$ cat config.mk
export PLATFORM = ihp-sg13g2
export DESIGN_NAME = axis_corr_peak
export DESIGN_NICKNAME = d
export VERILOG_FILES = /design/src/rtl/axis_corr_peak.sv
export SDC_FILE = /design/constraint.sdc
export NUM_CORES = 1
export LEC_CHECK = 0
export BUFFER_PORTS_ARGS = -buffer_cell sg13g2_buf_2
export CAP_MARGIN = 20
export CORE_MARGIN = 20
export CORE_UTILIZATION = 50
export CTS_CLUSTER_DIAMETER = 100
export DETAILED_ROUTE_END_ITERATION = 7
export PLACE_DENSITY = 0.69
export SLEW_MARGIN = 30
export SYNTH_ARGS = -nofsm -noshare
export SYNTH_HDL_FRONTEND = slang
export SYNTH_SLANG_ARGS = --single-unit
$ cat constraint.sdc
create_clock -name clk -period 8.85 [get_ports clk]
set_input_delay 1.77 -clock clk [delete_from_list [all_inputs] [get_ports clk]]
set_output_delay 1.77 -clock clk [all_outputs]
set_load 0.01 [all_outputs]
$ cat src/rtl/axis_corr_peak.sv
// Per-window peak detector: |lane| reduction, running max, one {found, index, magnitude} word per window.
// Result valid 2 clocks after the last window beat; input stalls only while a result is held unaccepted.
module axis_corr_peak #(
   parameter int NUM_PARALLEL = 8,
   parameter int LANE_WIDTH   = 16,
   parameter int WINDOW_BEATS = 64,
   parameter int INDEX_WIDTH  = $clog2(NUM_PARALLEL * WINDOW_BEATS),
   parameter int OUT_WIDTH    = 1 + INDEX_WIDTH + LANE_WIDTH
) (
   input  logic                               clk,
   input  logic                               rst_n,
   input  logic [LANE_WIDTH-1:0]              threshold,
   input  logic                               restart,
   input  logic                               s_axis_tvalid,
   output logic                               s_axis_tready,
   input  logic [NUM_PARALLEL*LANE_WIDTH-1:0] s_axis_tdata,
   output logic                               m_axis_tvalid,
   input  logic                               m_axis_tready,
   output logic [OUT_WIDTH-1:0]               m_axis_tdata
);

   localparam int LB = $clog2(NUM_PARALLEL);
   localparam int BB = $clog2(WINDOW_BEATS);

   logic                  en, acc;
   logic [BB-1:0]         beat_cur;
   logic [LANE_WIDTH-1:0] thr_cur;
   logic [LANE_WIDTH-1:0] lane;
   logic [LANE_WIDTH-1:0] tm [NUM_PARALLEL];
   logic [LB-1:0]         ti [NUM_PARALLEL];

   logic [BB-1:0]          cnt_q, cnt_d;
   logic [LANE_WIDTH-1:0]  thr_q, thr_d;
   logic                   s1_vld_q, s1_vld_d;
   logic [BB-1:0]          s1_beat_q, s1_beat_d;
   logic [LANE_WIDTH-1:0]  s1_mag_q, s1_mag_d;
   logic [LB-1:0]          s1_lane_q, s1_lane_d;
   logic [LANE_WIDTH-1:0]  s1_thr_q, s1_thr_d;
   logic                   s2_last_q, s2_last_d;
   logic [LANE_WIDTH-1:0]  s2_thr_q, s2_thr_d;
   logic [LANE_WIDTH-1:0]  pk_mag_q, pk_mag_d;
   logic [INDEX_WIDTH-1:0] pk_idx_q, pk_idx_d;
   logic                   out_vld_q, out_vld_d;
   logic [OUT_WIDTH-1:0]   out_dat_q, out_dat_d;

   assign en            = ~(out_vld_q & ~m_axis_tready);
   assign acc           = en & s_axis_tvalid;
   assign s_axis_tready = en;
   assign m_axis_tvalid = out_vld_q;
   assign m_axis_tdata  = out_dat_q;

   // A restart beat is forced to beat 0 so it opens the new window and latches threshold.
   assign beat_cur = restart ? '0 : cnt_q;
   assign thr_cur  = (beat_cur == '0) ? threshold : thr_q;

   // Saturated magnitudes, then a pairwise tree where strict > keeps the lower lane on ties.
   always_comb begin
      lane = '0;
      for (int i = 0; i < NUM_PARALLEL; i++) begin
         lane = s_axis_tdata[i*LANE_WIDTH +: LANE_WIDTH];
         if (lane == {1'b1, {(LANE_WIDTH-1){1'b0}}})
            tm[i] = {1'b0, {(LANE_WIDTH-1){1'b1}}};
         else if (lane[LANE_WIDTH-1])
            tm[i] = -lane;
         else
            tm[i] = lane;
         ti[i] = LB'(i);
      end
      for (int l = 0; l < LB; l++) begin
         for (int i = 0; i < NUM_PARALLEL; i += (2 << l)) begin
            if (tm[i + (1 << l)] > tm[i]) begin
               tm[i] = tm[i + (1 << l)];
               ti[i] = ti[i + (1 << l)];
            end
         end
      end
   end

   always_comb begin
      cnt_d     = cnt_q;
      thr_d     = thr_q;
      s1_vld_d  = s1_vld_q;
      s1_beat_d = s1_beat_q;
      s1_mag_d  = s1_mag_q;
      s1_lane_d = s1_lane_q;
      s1_thr_d  = s1_thr_q;
      s2_last_d = s2_last_q;
      s2_thr_d  = s2_thr_q;
      pk_mag_d  = pk_mag_q;
      pk_idx_d  = pk_idx_q;
      out_vld_d = out_vld_q;
      out_dat_d = out_dat_q;

      if (restart) begin
         cnt_d     = '0;
         s1_vld_d  = 1'b0;
         s2_last_d = 1'b0;
      end

      if (en) begin
         if (acc) begin
            cnt_d = beat_cur + 1'b1;
            thr_d = thr_cur;
         end
         s1_vld_d  = acc;
         s1_beat_d = beat_cur;
         s1_mag_d  = tm[0];
         s1_lane_d = ti[0];
         s1_thr_d  = thr_cur;

         s2_last_d = s1_vld_q & ~restart & (s1_beat_q == BB'(WINDOW_BEATS-1));
         if (s1_vld_q & ~restart) begin
            if ((s1_beat_q == '0) || (s1_mag_q > pk_mag_q)) begin
               pk_mag_d = s1_mag_q;
               pk_idx_d = {s1_beat_q, s1_lane_q};
            end
            s2_thr_d = s1_thr_q;
         end

         // Output slot is free or being drained this edge, so it simply follows stage 2.
         out_vld_d = s2_last_q & ~restart;
         if (s2_last_q & ~restart)
            out_dat_d = {(pk_mag_q > s2_thr_q), pk_idx_q, pk_mag_q};
      end
   end

   always_ff @(posedge clk or negedge rst_n) begin
      if (!rst_n) begin
         cnt_q     <= '0;
         thr_q     <= '0;
         s1_vld_q  <= 1'b0;
         s1_beat_q <= '0;
         s1_mag_q  <= '0;
         s1_lane_q <= '0;
         s1_thr_q  <= '0;
         s2_last_q <= 1'b0;
         s2_thr_q  <= '0;
         pk_mag_q  <= '0;
         pk_idx_q  <= '0;
         out_vld_q <= 1'b0;
         out_dat_q <= '0;
      end else begin
         cnt_q     <= cnt_d;
         thr_q     <= thr_d;
         s1_vld_q  <= s1_vld_d;
         s1_beat_q <= s1_beat_d;
         s1_mag_q  <= s1_mag_d;
         s1_lane_q <= s1_lane_d;
         s1_thr_q  <= s1_thr_d;
         s2_last_q <= s2_last_d;
         s2_thr_q  <= s2_thr_d;
         pk_mag_q  <= pk_mag_d;
         pk_idx_q  <= pk_idx_d;
         out_vld_q <= out_vld_d;
         out_dat_q <= out_dat_d;
      end
   end

endmodule
---- Yosys cells after proc, flatten, opt, wreduce, memory -nomap -nowiden ----
Cells that the tools add are included.
word-level totals
  flip-flop bits (word level) ............. 133
  input bits .............................. 149
operators by class
  add/subtract/negate cells ............... 9
  $lt $le $gt $ge ......................... 9
  equality and inequality tests ........... 10
  muxes and demuxes ....................... 37
  bitwise logic cells ..................... 8
  reductions and logical operators ........ 7
operators by type and width
  cell                                          count
  2-to-1 mux 16 bit                             24
  > comparator 16 bit                           9
  == test 16 bit (second input constant)        8
  negation 16 bit                               8
  2-to-1 mux 6 bit                              3
  zero test 6 bit                               2
  2-to-1 mux 3 bit                              3
  2-to-1 mux 1 bit                              7
  adder 6 x 1 -> 6 bit (second input constant)  1
  == test 6 bit (second input constant)         1
  AND reduction 2 bit                           3
  AND 1 bit                                     5
  NOT 1 bit                                     3
  AND reduction 3 bit                           1
  != test 2 bit (second input constant)         1
  logical OR 1 bit                              1

---- Longest topological paths before layout ----
Gate-level depths: netlist of the first run.
  depth after elaboration ................. 9
  mapped depth ............................ 37
  depth with buffers taken out ............ 23

---- Worst setup path after synthesis of the first run ----
Ideal clock, no wire load.
  path kind ............................... input to register
  start point ............................. input s_axis_tdata[1]
  end point ............................... register s1_mag_q[7]
  setup time .............................. 0.122 ns
  data arrival time ....................... 5.789 ns
  required time ........................... 8.728 ns
  slack ................................... 2.940 ns
  stages .................................. 34
  path buffers ............................ 12
  cell sequence ........................... buf_4 > nor4_1 > buf_2 > and3_1 > buf_4 > and4_1 > buf_4 > a21oi_1 > a221oi_1 > nor4_2 > or4_1 > buf_2 > nand3_1 > buf_4 > nand2_2 > buf_8 > buf_8 > mux2_1 > xnor2_1 > and4_2 > and4_2 > and4_2 > o21ai_1 > buf_4 > buf_16 > mux2_2 > buf_16 > a221oi_1 > nand4_1 > mux2_2 > nor2b_2 > buf_8 > mux2_1 > mux2_1
between the ends
  cells in the longest elaborated chain, start to end .. 9
  elaborated cells between the ends (all ways) .. 10
  classes of those cells .................. 1 x add/sub; 3 x order compare; 1 x eq/ne; 5 x mux
ends and longest elaborated chain
  item                    line  text
  start: declaration      16    input logic [NUM_PARALLEL*LANE_WIDTH-1:0] s_axis_tdata,
  negation 16 bit         64    tm[i] = -lane;
  2-to-1 mux 16 bit       63    else if (lane[LANE_WIDTH-1])
  2-to-1 mux 16 bit *     61    if (lane == {1'b1, {(LANE_WIDTH-1){1'b0}}})
  > comparator 16 bit     71    if (tm[i + (1 << l)] > tm[i]) begin
  2-to-1 mux 16 bit *     71
  > comparator 16 bit     71
  2-to-1 mux 16 bit *     71
  > comparator 16 bit     71
  2-to-1 mux 16 bit *     71
  end signal: assignment  147   s1_mag_q <= s1_mag_d;
  end: declaration        36    logic [LANE_WIDTH-1:0] s1_mag_q, s1_mag_d;
Every way passes the cells marked *; elsewhere a longest branch is shown, timed or not.
A chain may end at the register's enable or synchronous reset.

---- Worst setup path after layout of the first run ----
  start point ............................. input s_axis_tdata[67]
  end point ............................... register s1_mag_q[9]
Same word-level chain as after synthesis.

==> flow_metrics.py, run 1 <==
metrics = {
    "run_status": {
        "status": "complete, but fails checks",
        "failed_checks": "fanout limit",
    },
    "clock_network": {
        "path_clk_slew_ns": 0.02,
        "clk_latency_ns": 0.37,
        "clock-root-buffer": "buf_8",
        "cts_setup_buffers": 0,
        "cts_resized": 0,
        "tritoncts": "built",
        "cts_buffer_depth": 3,
        "h-tree-depth": 5,
        "clock_sinks": 130,
        "cts_hold_buf": 0,
        "cts_made_buffers": 49,
    },
    "place": {
        "portBuffers": 175,
        "place.gp.congestion": 0.531,
        "hpwl_microns": 53700,
        "dp.cells": 2345,
    },
    "power_and_ir_drop": {
        "power_density_nw_per_um2": 92.1,
        "p_leak_nw": 1940,
        "peakVddDrop_v": 0.00245,
    },
    "global_routing": {
        "grt_pass1_wl_microns": 102000,
        "grt_pass1_vias": 16000,
        "antenna_found_initial": 0,
        "track_usage_pct": 10.1,
        "grt.overflow.total": 0,
        "grt_max_degree": 17,
    },
    "worst_setup_path": {
        "slowest_delay_ns": 0.53,
        "critPathRequiredTime_ns": 9.07,
        "slowest_stage": "nor3_1",
        "critPathKind": "in -> reg",
        "crit_arrival_ns": 7.39,
        "crit_top_cell": "buf_1",
        "crit_path_max_fanout": 8,
        "startpoint_type": "primary input",
        "crit_path_end_kind": "flip-flop",
    },
    "timing": {
        "hold_viol": 0,
        "fmax_mhz": 140,
        "rsz0062_at_grt": "false",
        "finalMaxSlewViolations": 0,
        "hold_ws_ns": 0.285,
        "fin_worst_skew_ns": 0.0132,
        "fanout_violations": 1,
        "slew_headroom_pct": 76.0,
        "tightestPinTransition_ns": 0.601,
        "setup_viol": 0,
        "period_share_pct": 80.9,
        "fin_setup_tns_ns": 0,
        "period_needed_ns": 7.16,
    },
    "layout": {
        "instances_no_fill": 2396,
        "fillers": 3577,
        "drive_gt1_share_pct": 12.4,
        "syn_to_final_growth_pct": 1.11,
        "antenna_cells": 0,
        "nNetsFinal": 2545,
    },
    "detailed_routing": {
        "via_per_inst": 6.89,
        "drt-metal2-wl_microns": 33400,
        "metal4_length_microns": 3020,
        "routedWlPerCell_microns": 27.2,
        "drc": 0,
        "firstDrtPassIters": 5,
        "dr_total_vias": 16500,
        "routed_wirelength_microns": 65100,
        "drtIter0Drc": 1168,
        "ant_nets": 0,
        "wl_metal3_microns": 28600,
    },
    "synth": {
        "synthSimpleGateAreaFrac_pct": 29.8,
        "synth_comb_area_leader": "simple AND/OR/NAND/NOR gates",
        "synthCells": 2385,
        "synth_top_area_cell": "dfrbpq_1",
        "synth_seq_cells": 130,
        "synth_xor_area_share_pct": 7.68,
        "synth.area.mux_share_pct": 10.5,
        "synth_area_leaders": "dfrbpq_1 21%, mux2_1 8.7%, o21ai_1 5.9%",
        "syn_nets": 2534,
        "synth_compound_area_share_pct": 16.6,
        "syn_area_sq_um": 30400,
        "ys_warn_count": 1,
        "synth_top_area_share_pct": 20.9,
        "synth.distinct_cells": 43,
        "synth_area_per_cell_sq_um": 12.8,
        "ys.flop_type": "dfrbpq_1",
        "seq_area_frac_synth_pct": 20.9,
    },
    "floorplan": {
        "fp-row-count": 64,
        "die_w_microns": 287,
        "core_region_area_sq_um": 59600,
        "initial_core_util_pct": 51.1,
        "io_pins": 177,
        "chipHeight_microns": 287,
        "taps": 0,
        "die_area_sq_um": 82200,
    },
    "run": {
        "timing.max_cap.violations": 0,
    },
    "min_path": {
        "worstHoldPathType": "reg -> reg",
    },
}
-- synthesized netlist by cell type, types with 5 or more instances --
cell type,n
nand2b_1,61
and4_1,17
nand2_1,178
a21oi_2,5
nand3_1,68
inv_1,118
nor2b_1,67
nor4_1,39
xnor2_1,92
buf_4,41
a22oi_1,46
a21oi_1,114
nand3b_1,15
and2_1,55
or2_1,40
nand4_1,55
mux2_1,146
mux2_2,28
buf_8,25
a21o_1,43
o21ai_1,199
dfrbpq_1,130
or4_1,26
nor4_2,13
nor3_2,11
buf_2,85
buf_16,9
nor2_1,180
buf_1,187
or3_1,24
a221oi_1,76
xor2_1,69
and3_1,23
nor3_1,82
-- layer usage --
metal	share of wire, %	vias to the layer above	global-route usage, %
Metal5	0.060	-	0
Metal2	51	7636	25.3
Metal4	4.6	9	0.0894
Metal3	44	561	16.0
Metal1	-	8301	-
-- through the flow --
stage | power (W) | utilization, % | worst slack, ns | cell area, sq um
after floorplan | 0.00201 | - | 2.94 | 30400
after global placement | 0.00205 | 49.1 | 1.58 | 29300
after detailed placement | 0.00208 | 49.1 | 1.41 | 29300
after CTS | 0.00283 | 51.7 | 1.79 | 30800
after global routing | 0.00298 | 51.7 | 1.26 | 30800
final | 0.00283 | 51.7 | 1.69 | 30800
-- path summary, 6_finish.rpt --
check	startpoint	endpoint	slack [ns]	cells after the start
hold / removal	m_axis_tdata[6]	m_axis_tdata[6]	0.28	2
max in group asynchronous	rst_n	s1_mag_q[10]	6.03	6
hold reg to reg	m_axis_tdata[6]	m_axis_tdata[6]	0.28	2
min in group asynchronous	rst_n	thr_q[7]	1.65	1
setup / recovery	s_axis_tdata[67]	s1_mag_q[9]	1.69	29
setup reg to reg	pk_mag_q[1]	pk_mag_q[13]	6.32	17
-- registers in the layout (all words and copies together), names as in the netlist --
name / flops
cnt_q: 6
s1_thr_q: 16
s1_lane_q: 3
s2_last_q: 1
m_axis_tvalid: 1
s2_thr_q: 16
thr_q: 16
pk_idx_q: 9
s1_beat_q: 6
s1_vld_q: 1
pk_mag_q: 15
m_axis_tdata: 25
s1_mag_q: 15
-- cells by family after synthesis --
group | count (synthesis)
other cells | 1
mux | 174
buf+inv | 466
xor+xnor | 161
flops | 130
compound gates | 483
simple gates | 970
-- final cells by class --
type / count / area (sq um) / area share, %
flip-flops and latches: 130 / 6370 / 20.7
clock buffers: 49 / 1500 / 4.89
tie cells: 1 / 7.26 / 0.0236
repair buffers: 307 / 2550 / 8.27
inverters: 119 / 653 / 2.12
multi-input cells: 1788 / 19700 / 64.0
clock inverters: 2 / 10.9 / 0.0354
-- power by group --
part / switching, W / internal (W) / total (W)
logic: 0.000538 / 0.000483 / 0.00102
clock network: 0.000209 / 0.000535 / 0.000746
registers: 0.0000972 / 0.000970 / 0.00107
-- critical path: cells and delay by family --
kind	cells	cell delay, ns
xor gates and xnor gates	2	0.26
buffers and inverters	7	1.37
muxes	2	0.50
and+or+nand+nor	14	2.86
AOI/OAI and AO/OA	4	0.64
-- layout by cell type, fill, tap and decap left out, types with 17 or more instances in the layout --
cell and n:
nand2b_1 61, nor4_1 39, a22oi_1 46, o21ai_1 199, inv_1 120, xor2_1 69, or2_1 40, nor2_1 180
buf_1 132, dfrbpq_1 130, a221oi_1 76, buf_2 175, nor2b_1 67, nor3_1 82, a21o_1 43, xnor2_1 92
nand4_1 55, nand3_1 68, nand2_1 178, mux2_2 28, and2_1 55, and4_1 17, and3_1 23, a21oi_1 114
buf_8 33, or3_1 24, or4_1 26, mux2_1 146
Note: power is estimated with default switching activity, not from simulation.
==> run 2: changes to the inputs <==
==> constraint.sdc (replaced) <==
create_clock -name clk -period 6.83 [get_ports clk]
set_input_delay 1.366 -clock clk [delete_from_list [all_inputs] [get_ports clk]]
set_output_delay 1.366 -clock clk [all_outputs]
set_load 0.01 [all_outputs]
==> flow_metrics.py, run 2 (same netlist as run 1, synthesis figures left out) <==
metrics = {
    "timing": {
        "fin_worst_skew_ns": 0.0207,
        "finalMaxSlewViolations": 0,
        "rsz0062_at_grt": "false",
        "fanout_violations": 1,
        "hold_viol": 0,
        "slew_headroom_pct": 79.3,
        "period_share_pct": 92.1,
        "fmax_mhz": 159,
        "setup_viol": 0,
        "layout_setup_ws_ns": 0.536,
        "fin_setup_tns_ns": 0,
        "tightestPinTransition_ns": 0.519,
        "period_needed_ns": 6.29,
    },
    "power_and_ir_drop": {
        "peakVddDrop_v": 0.00219,
        "p_leak_nw": 1950,
        "power.total_w": 0.00368,
        "power_density_nw_per_um2": 119,
    },
    "clock_network": {
        "clock-root-buffer": "buf_8",
        "path_clk_slew_ns": 0.02,
        "clk_latency_ns": 0.37,
        "cts_made_buffers": 49,
        "cts_buffer_depth": 3,
        "cts_setup_buffers": 0,
        "cts_resized": 0,
        "h-tree-depth": 5,
        "tritoncts": "built",
        "cts_hold_buf": 0,
        "clock_sinks": 130,
    },
    "layout": {
        "fin_util_pct": 51.8,
        "drive_gt1_share_pct": 12.5,
        "fillers": 3500,
        "instances_no_fill": 2405,
        "largest_register_ffs": 25,
        "multiInputGateArea_sq_um": 19700,
        "antenna_cells": 0,
        "syn_to_final_growth_pct": 1.34,
        "final_cell_mix": "199 x o21ai_1, 180 x nor2_1, 178 x nand2_1, 177 x buf_2, 146 x mux2_1",
        "nNetsFinal": 2554,
        "seq_area_sq_um": 6370,
        "final_common_cell": "o21ai_1",
    },
    "floorplan": {
        "fp-row-count": 64,
        "initial_core_util_pct": 51.1,
        "core_region_area_sq_um": 59600,
        "die_w_microns": 287,
        "taps": 0,
        "chipHeight_microns": 287,
        "io_pins": 177,
        "die_area_sq_um": 82200,
    },
    "worst_setup_path": {
        "startpoint_type": "primary input",
        "crit_arrival_ns": 6.52,
        "crit_path_start": "s_axis_tdata[18]",
        "slowest_delay_ns": 0.36,
        "critPathKind": "in -> reg",
        "critPathRequiredTime_ns": 7.05,
        "slowest_stage": "a221oi_1",
        "crit_top_cell": "buf_1",
        "crit_path_end_kind": "flip-flop",
        "r2r-start": "pk_mag_q[1]",
        "crit_path_max_fanout": 8,
    },
    "detailed_routing": {
        "via_per_inst": 6.88,
        "routed_wirelength_microns": 65000,
        "firstDrtPassIters": 5,
        "drc": 0,
        "ant_nets": 0,
        "dr_total_vias": 16500,
        "routedWlPerCell_microns": 27.0,
        "drtIter0Drc": 1089,
    },
    "place": {
        "hpwl_microns": 54100,
        "place.gp.congestion": 0.530,
        "dpl_worst_slack_ns": 0.255,
        "dp.cells": 2354,
        "portBuffers": 175,
    },
    "min_path": {
        "worstHoldPathType": "reg -> reg",
        "worstHoldStart": "s1_thr_q[3]",
    },
    "global_routing": {
        "track_usage_pct": 10.2,
        "grt_max_degree": 17,
        "grt.overflow.total": 0,
        "antenna_found_initial": 0,
        "grt_pass1_vias": 16200,
        "grt_pass1_wl_microns": 103000,
    },
    "run_status": {
        "status": "complete, but fails checks",
        "failed_checks": "fanout limit",
    },
    "run": {
        "timing.max_cap.violations": 0,
    },
}
## run 2: final cells by class
type / instances / area share [%]
multi-input cells: 1788 / 63.8
clock buffers: 49 / 4.88
inverters: 119 / 2.12
tie cells: 1 / 0.0235
clock inverters: 2 / 0.0353
repair buffers: 316 / 8.47
flip-flops and latches: 130 / 20.6
## run 2: worst paths after layout
kind / slack (ns) / end / depth (start not counted)
min in group asynchronous: 1.23 / s2_thr_q[7] / 1
max reg2reg: 4.22 / pk_mag_q[6] / 18
min: 0.28 / s2_thr_q[3] / 2
max: 0.54 / s1_mag_q[8] / 29
max in group asynchronous: 4.70 / m_axis_tdata[19] / 5
min reg2reg: 0.28 / s2_thr_q[3] / 2
## run 2: layer usage
layer | global-route usage, % | wire length [microns] | vias to the layer above
Metal4 | 0.105 | 2860 | 6
Metal2 | 25.2 | 33300 | 7725
Metal3 | 16.3 | 28800 | 523
Metal1 | - | - | 8291
Metal5 | 0 | 16 | -
## run 2: stage by stage
step                hold WS [ns]  instance area (sq um)
finish                     0.283                  30900
global route               0.257                  30900
CTS                        0.287                  30900
detailed placement         0.281                  29300
global placement           0.275                  29300
floorplan                  0.263                  30400
## run 2: critical path, delay by kind of cell
kind                   cells  cell delay (ns)
AOI/OAI and AO/OA          7             1.29
and+or+nand+nor           12             2.03
muxes                      3             0.63
buffers and inverters      7             1.20
## run 2: power by group
group | total, W | internal (W) | switching, W
logic | 0.00133 | 0.000629 | 0.000703
clock network | 0.000971 | 0.000694 | 0.000276
registers | 0.00138 | 0.00126 | 0.000125
==> run 3: changes to the inputs <==
--- a/config.mk
+++ b/config.mk
@@ -5,13 +5,13 @@
 export SDC_FILE = /design/constraint.sdc
 export NUM_CORES = 1
 export LEC_CHECK = 0
-export BUFFER_PORTS_ARGS = -buffer_cell sg13g2_buf_2
 export CAP_MARGIN = 20
 export CORE_MARGIN = 20
-export CORE_UTILIZATION = 50
+export CORE_UTILIZATION = 57
 export CTS_CLUSTER_DIAMETER = 100
 export DETAILED_ROUTE_END_ITERATION = 7
-export PLACE_DENSITY = 0.69
+export DONT_BUFFER_PORTS = 1
+export PLACE_DENSITY = 0.73
 export SLEW_MARGIN = 30
 export SYNTH_ARGS = -nofsm -noshare
 export SYNTH_HDL_FRONTEND = slang
==> flow_metrics.py, run 3 (same netlist as run 1, synthesis figures left out) <==
metrics = {
    "clock_network": {
        "path_clk_slew_ns": 0.02,
        "cts_made_buffers": 49,
        "h-tree-depth": 5,
        "tritoncts": "built",
        "clk_latency_ns": 0.37,
        "cts_resized": 0,
        "cts_buffer_depth": 3,
        "clock_sinks": 130,
        "cts_hold_buf": 0,
        "clock-root-buffer": "buf_8",
        "cts_setup_buffers": 0,
    },
    "timing": {
        "slew_headroom_pct": 77.2,
        "period_share_pct": 91.7,
        "fanout_violations": 1,
        "period_needed_ns": 6.26,
        "hold_viol": 0,
        "rsz0062_at_grt": "false",
        "hold_ws_ns": 0.283,
        "fin_worst_skew_ns": 0.0102,
        "tightestPinTransition_ns": 0.571,
        "finalMaxSlewViolations": 0,
        "fmax_mhz": 160,
        "setup_viol": 0,
        "fin_setup_tns_ns": 0,
    },
    "global_routing": {
        "track_usage_pct": 11.0,
        "grt_max_degree": 131,
        "grt_pass1_wl_microns": 98800,
        "grt_pass1_vias": 15100,
        "grt.overflow.total": 0,
        "antenna_found_initial": 0,
    },
    "run": {
        "timing.max_cap.violations": 0,
    },
    "worst_setup_path": {
        "cp-endpoint": "s1_mag_q[8]",
        "startpoint_type": "primary input",
        "worst-r2r-setup-slack_ns": 4.36,
        "crit_arrival_ns": 6.47,
        "r2r-start": "pk_mag_q[1]",
        "r2r-end": "pk_mag_q[1]",
        "reg2reg_depth": 18,
        "critPathKind": "in -> reg",
        "crit_path_start": "s_axis_tdata[84]",
        "critPathRequiredTime_ns": 7.04,
        "crit_path_end_kind": "flip-flop",
        "crit_path_max_fanout": 8,
    },
    "power_and_ir_drop": {
        "p_clk_share_pct": 27.0,
        "p_int_w": 0.00255,
        "seq_power_share_pct": 38.4,
        "p_leak_nw": 1620,
        "p_switching_w": 0.00104,
        "peakVddDrop_v": 0.00882,
        "power.total_w": 0.00360,
        "power_density_nw_per_um2": 125,
        "pwr-share-comb_pct": 34.6,
        "switching_share_pct": 29.0,
    },
    "layout": {
        "drive_gt1_share_pct": 5.78,
        "instances_no_fill": 2164,
        "final_common_cell": "o21ai_1",
        "nNetsFinal": 2313,
        "largest_register_ffs": 25,
        "antenna_cells": 0,
        "final_cell_mix": "199 x o21ai_1, 180 x nor2_1, 178 x nand2_1, 146 x mux2_1, 130 x dfrbpq_1",
        "fillers": 2998,
        "syn_to_final_growth_pct": -5.45,
        "final_area_sq_um": 28800,
    },
    "floorplan": {
        "fp-row-count": 60,
        "core_region_area_sq_um": 52400,
        "die_area_sq_um": 73500,
        "initial_core_util_pct": 58.1,
        "die_w_microns": 271,
        "chipHeight_microns": 271,
        "taps": 0,
        "io_pins": 177,
    },
    "detailed_routing": {
        "routed_wirelength_microns": 63300,
        "wl_metal3_microns": 28600,
        "metal4_length_microns": 3230,
        "dr_total_vias": 15800,
        "drc": 0,
        "via_per_inst": 7.32,
        "firstDrtPassIters": 5,
        "drtIter0Drc": 1025,
        "drt-metal2-wl_microns": 31400,
        "ant_nets": 0,
        "routedWlPerCell_microns": 29.2,
    },
    "place": {
        "dp.cells": 2113,
        "portBuffers": 0,
        "placed_cell_area_sq_um": 27300,
        "place.gp.congestion": 0.551,
        "hpwl_microns": 51400,
    },
    "run_status": {
        "failed_checks": "fanout limit",
        "status": "complete, but fails checks",
    },
    "min_path": {
        "worstHoldPathType": "reg -> reg",
    },
}
## run 3: cell types whose count changed in the layout (fill, tap and decap cells not counted), sizes merged
cell	previous run	this run
buf	365	124
## run 3: critical path, cell delays in order
cell	delay, ns
nor4_1	0.39
buf_1	0.22
nand3b_1	0.11
a221oi_1	0.35
or2_1	0.16
a221oi_1	0.09
nor4_2	0.19
nand4_1	0.19
nand3b_1	0.16
a22oi_1	0.21
buf_1	0.22
mux2_1	0.25
xnor2_1	0.11
nor4_1	0.24
and4_1	0.22
nand3_1	0.08
nand3_1	0.15
buf_1	0.19
buf_1	0.17
mux2_1	0.21
a22oi_1	0.11
and2_1	0.12
and3_1	0.14
a221oi_1	0.11
nand2b_1	0.29
buf_1	0.19
buf_1	0.11
a221oi_1	0.13
## run 3: through the flow
| step | util, % | worst slack (ns) |
|---|---|---|
| 2_1_floorplan | - | 1.32 |
| 3_3_place_gp | 52.1 | 0.459 |
| 3_5_place_dp | 52.1 | 0.324 |
| 4_1_cts | 55.0 | 0.684 |
| 5_1_grt | 55.0 | 0.191 |
| 6_report | 55.0 | 0.568 |
## run 3: power groups by stage
stage                     Sequential, W  Clock (W)  Combinational (W)
final                           0.00138   0.000973            0.00124
after floorplan                 0.00130          0            0.00130
after global routing            0.00140    0.00102            0.00136
after detailed placement        0.00139          0            0.00122
after global placement          0.00138          0            0.00119
after CTS                       0.00138   0.000976            0.00123
## run 3: layer usage
metal	share of wire (%)	global-route usage [%]	vias to the layer above
Metal2	50	27.0	7412
Metal3	45	17.9	615
Metal4	5.1	0.112	6
Metal5	0.016	0	-
Metal1	-	-	7807
## run 3: worst min-delay path by stage
stage | start | endpoint | slack, ns | depth (start not counted)
floorplan | s1_thr_q[0] | s1_thr_q[0] | 0.26 | 2
global placement | s1_thr_q[12] | s1_thr_q[12] | 0.27 | 2
detailed placement | s1_thr_q[15] | s1_thr_q[15] | 0.28 | 2
CTS | s1_thr_q[15] | s1_thr_q[15] | 0.29 | 2
global route | s1_thr_q[3] | s2_thr_q[3] | 0.30 | 2
finish | s1_thr_q[13] | s1_thr_q[13] | 0.28 | 2
## run 3: area by class of cell
cell class,instances,area (sq um),share of cell area (%)
multi-input cells,1788,19700,68.4
flip-flops and latches,130,6370,22.1
clock buffers,49,1500,5.23
inverters,119,653,2.27
repair buffers,75,548,1.90
clock inverters,2,10.9,0.0378
tie cells,1,7.26,0.0252
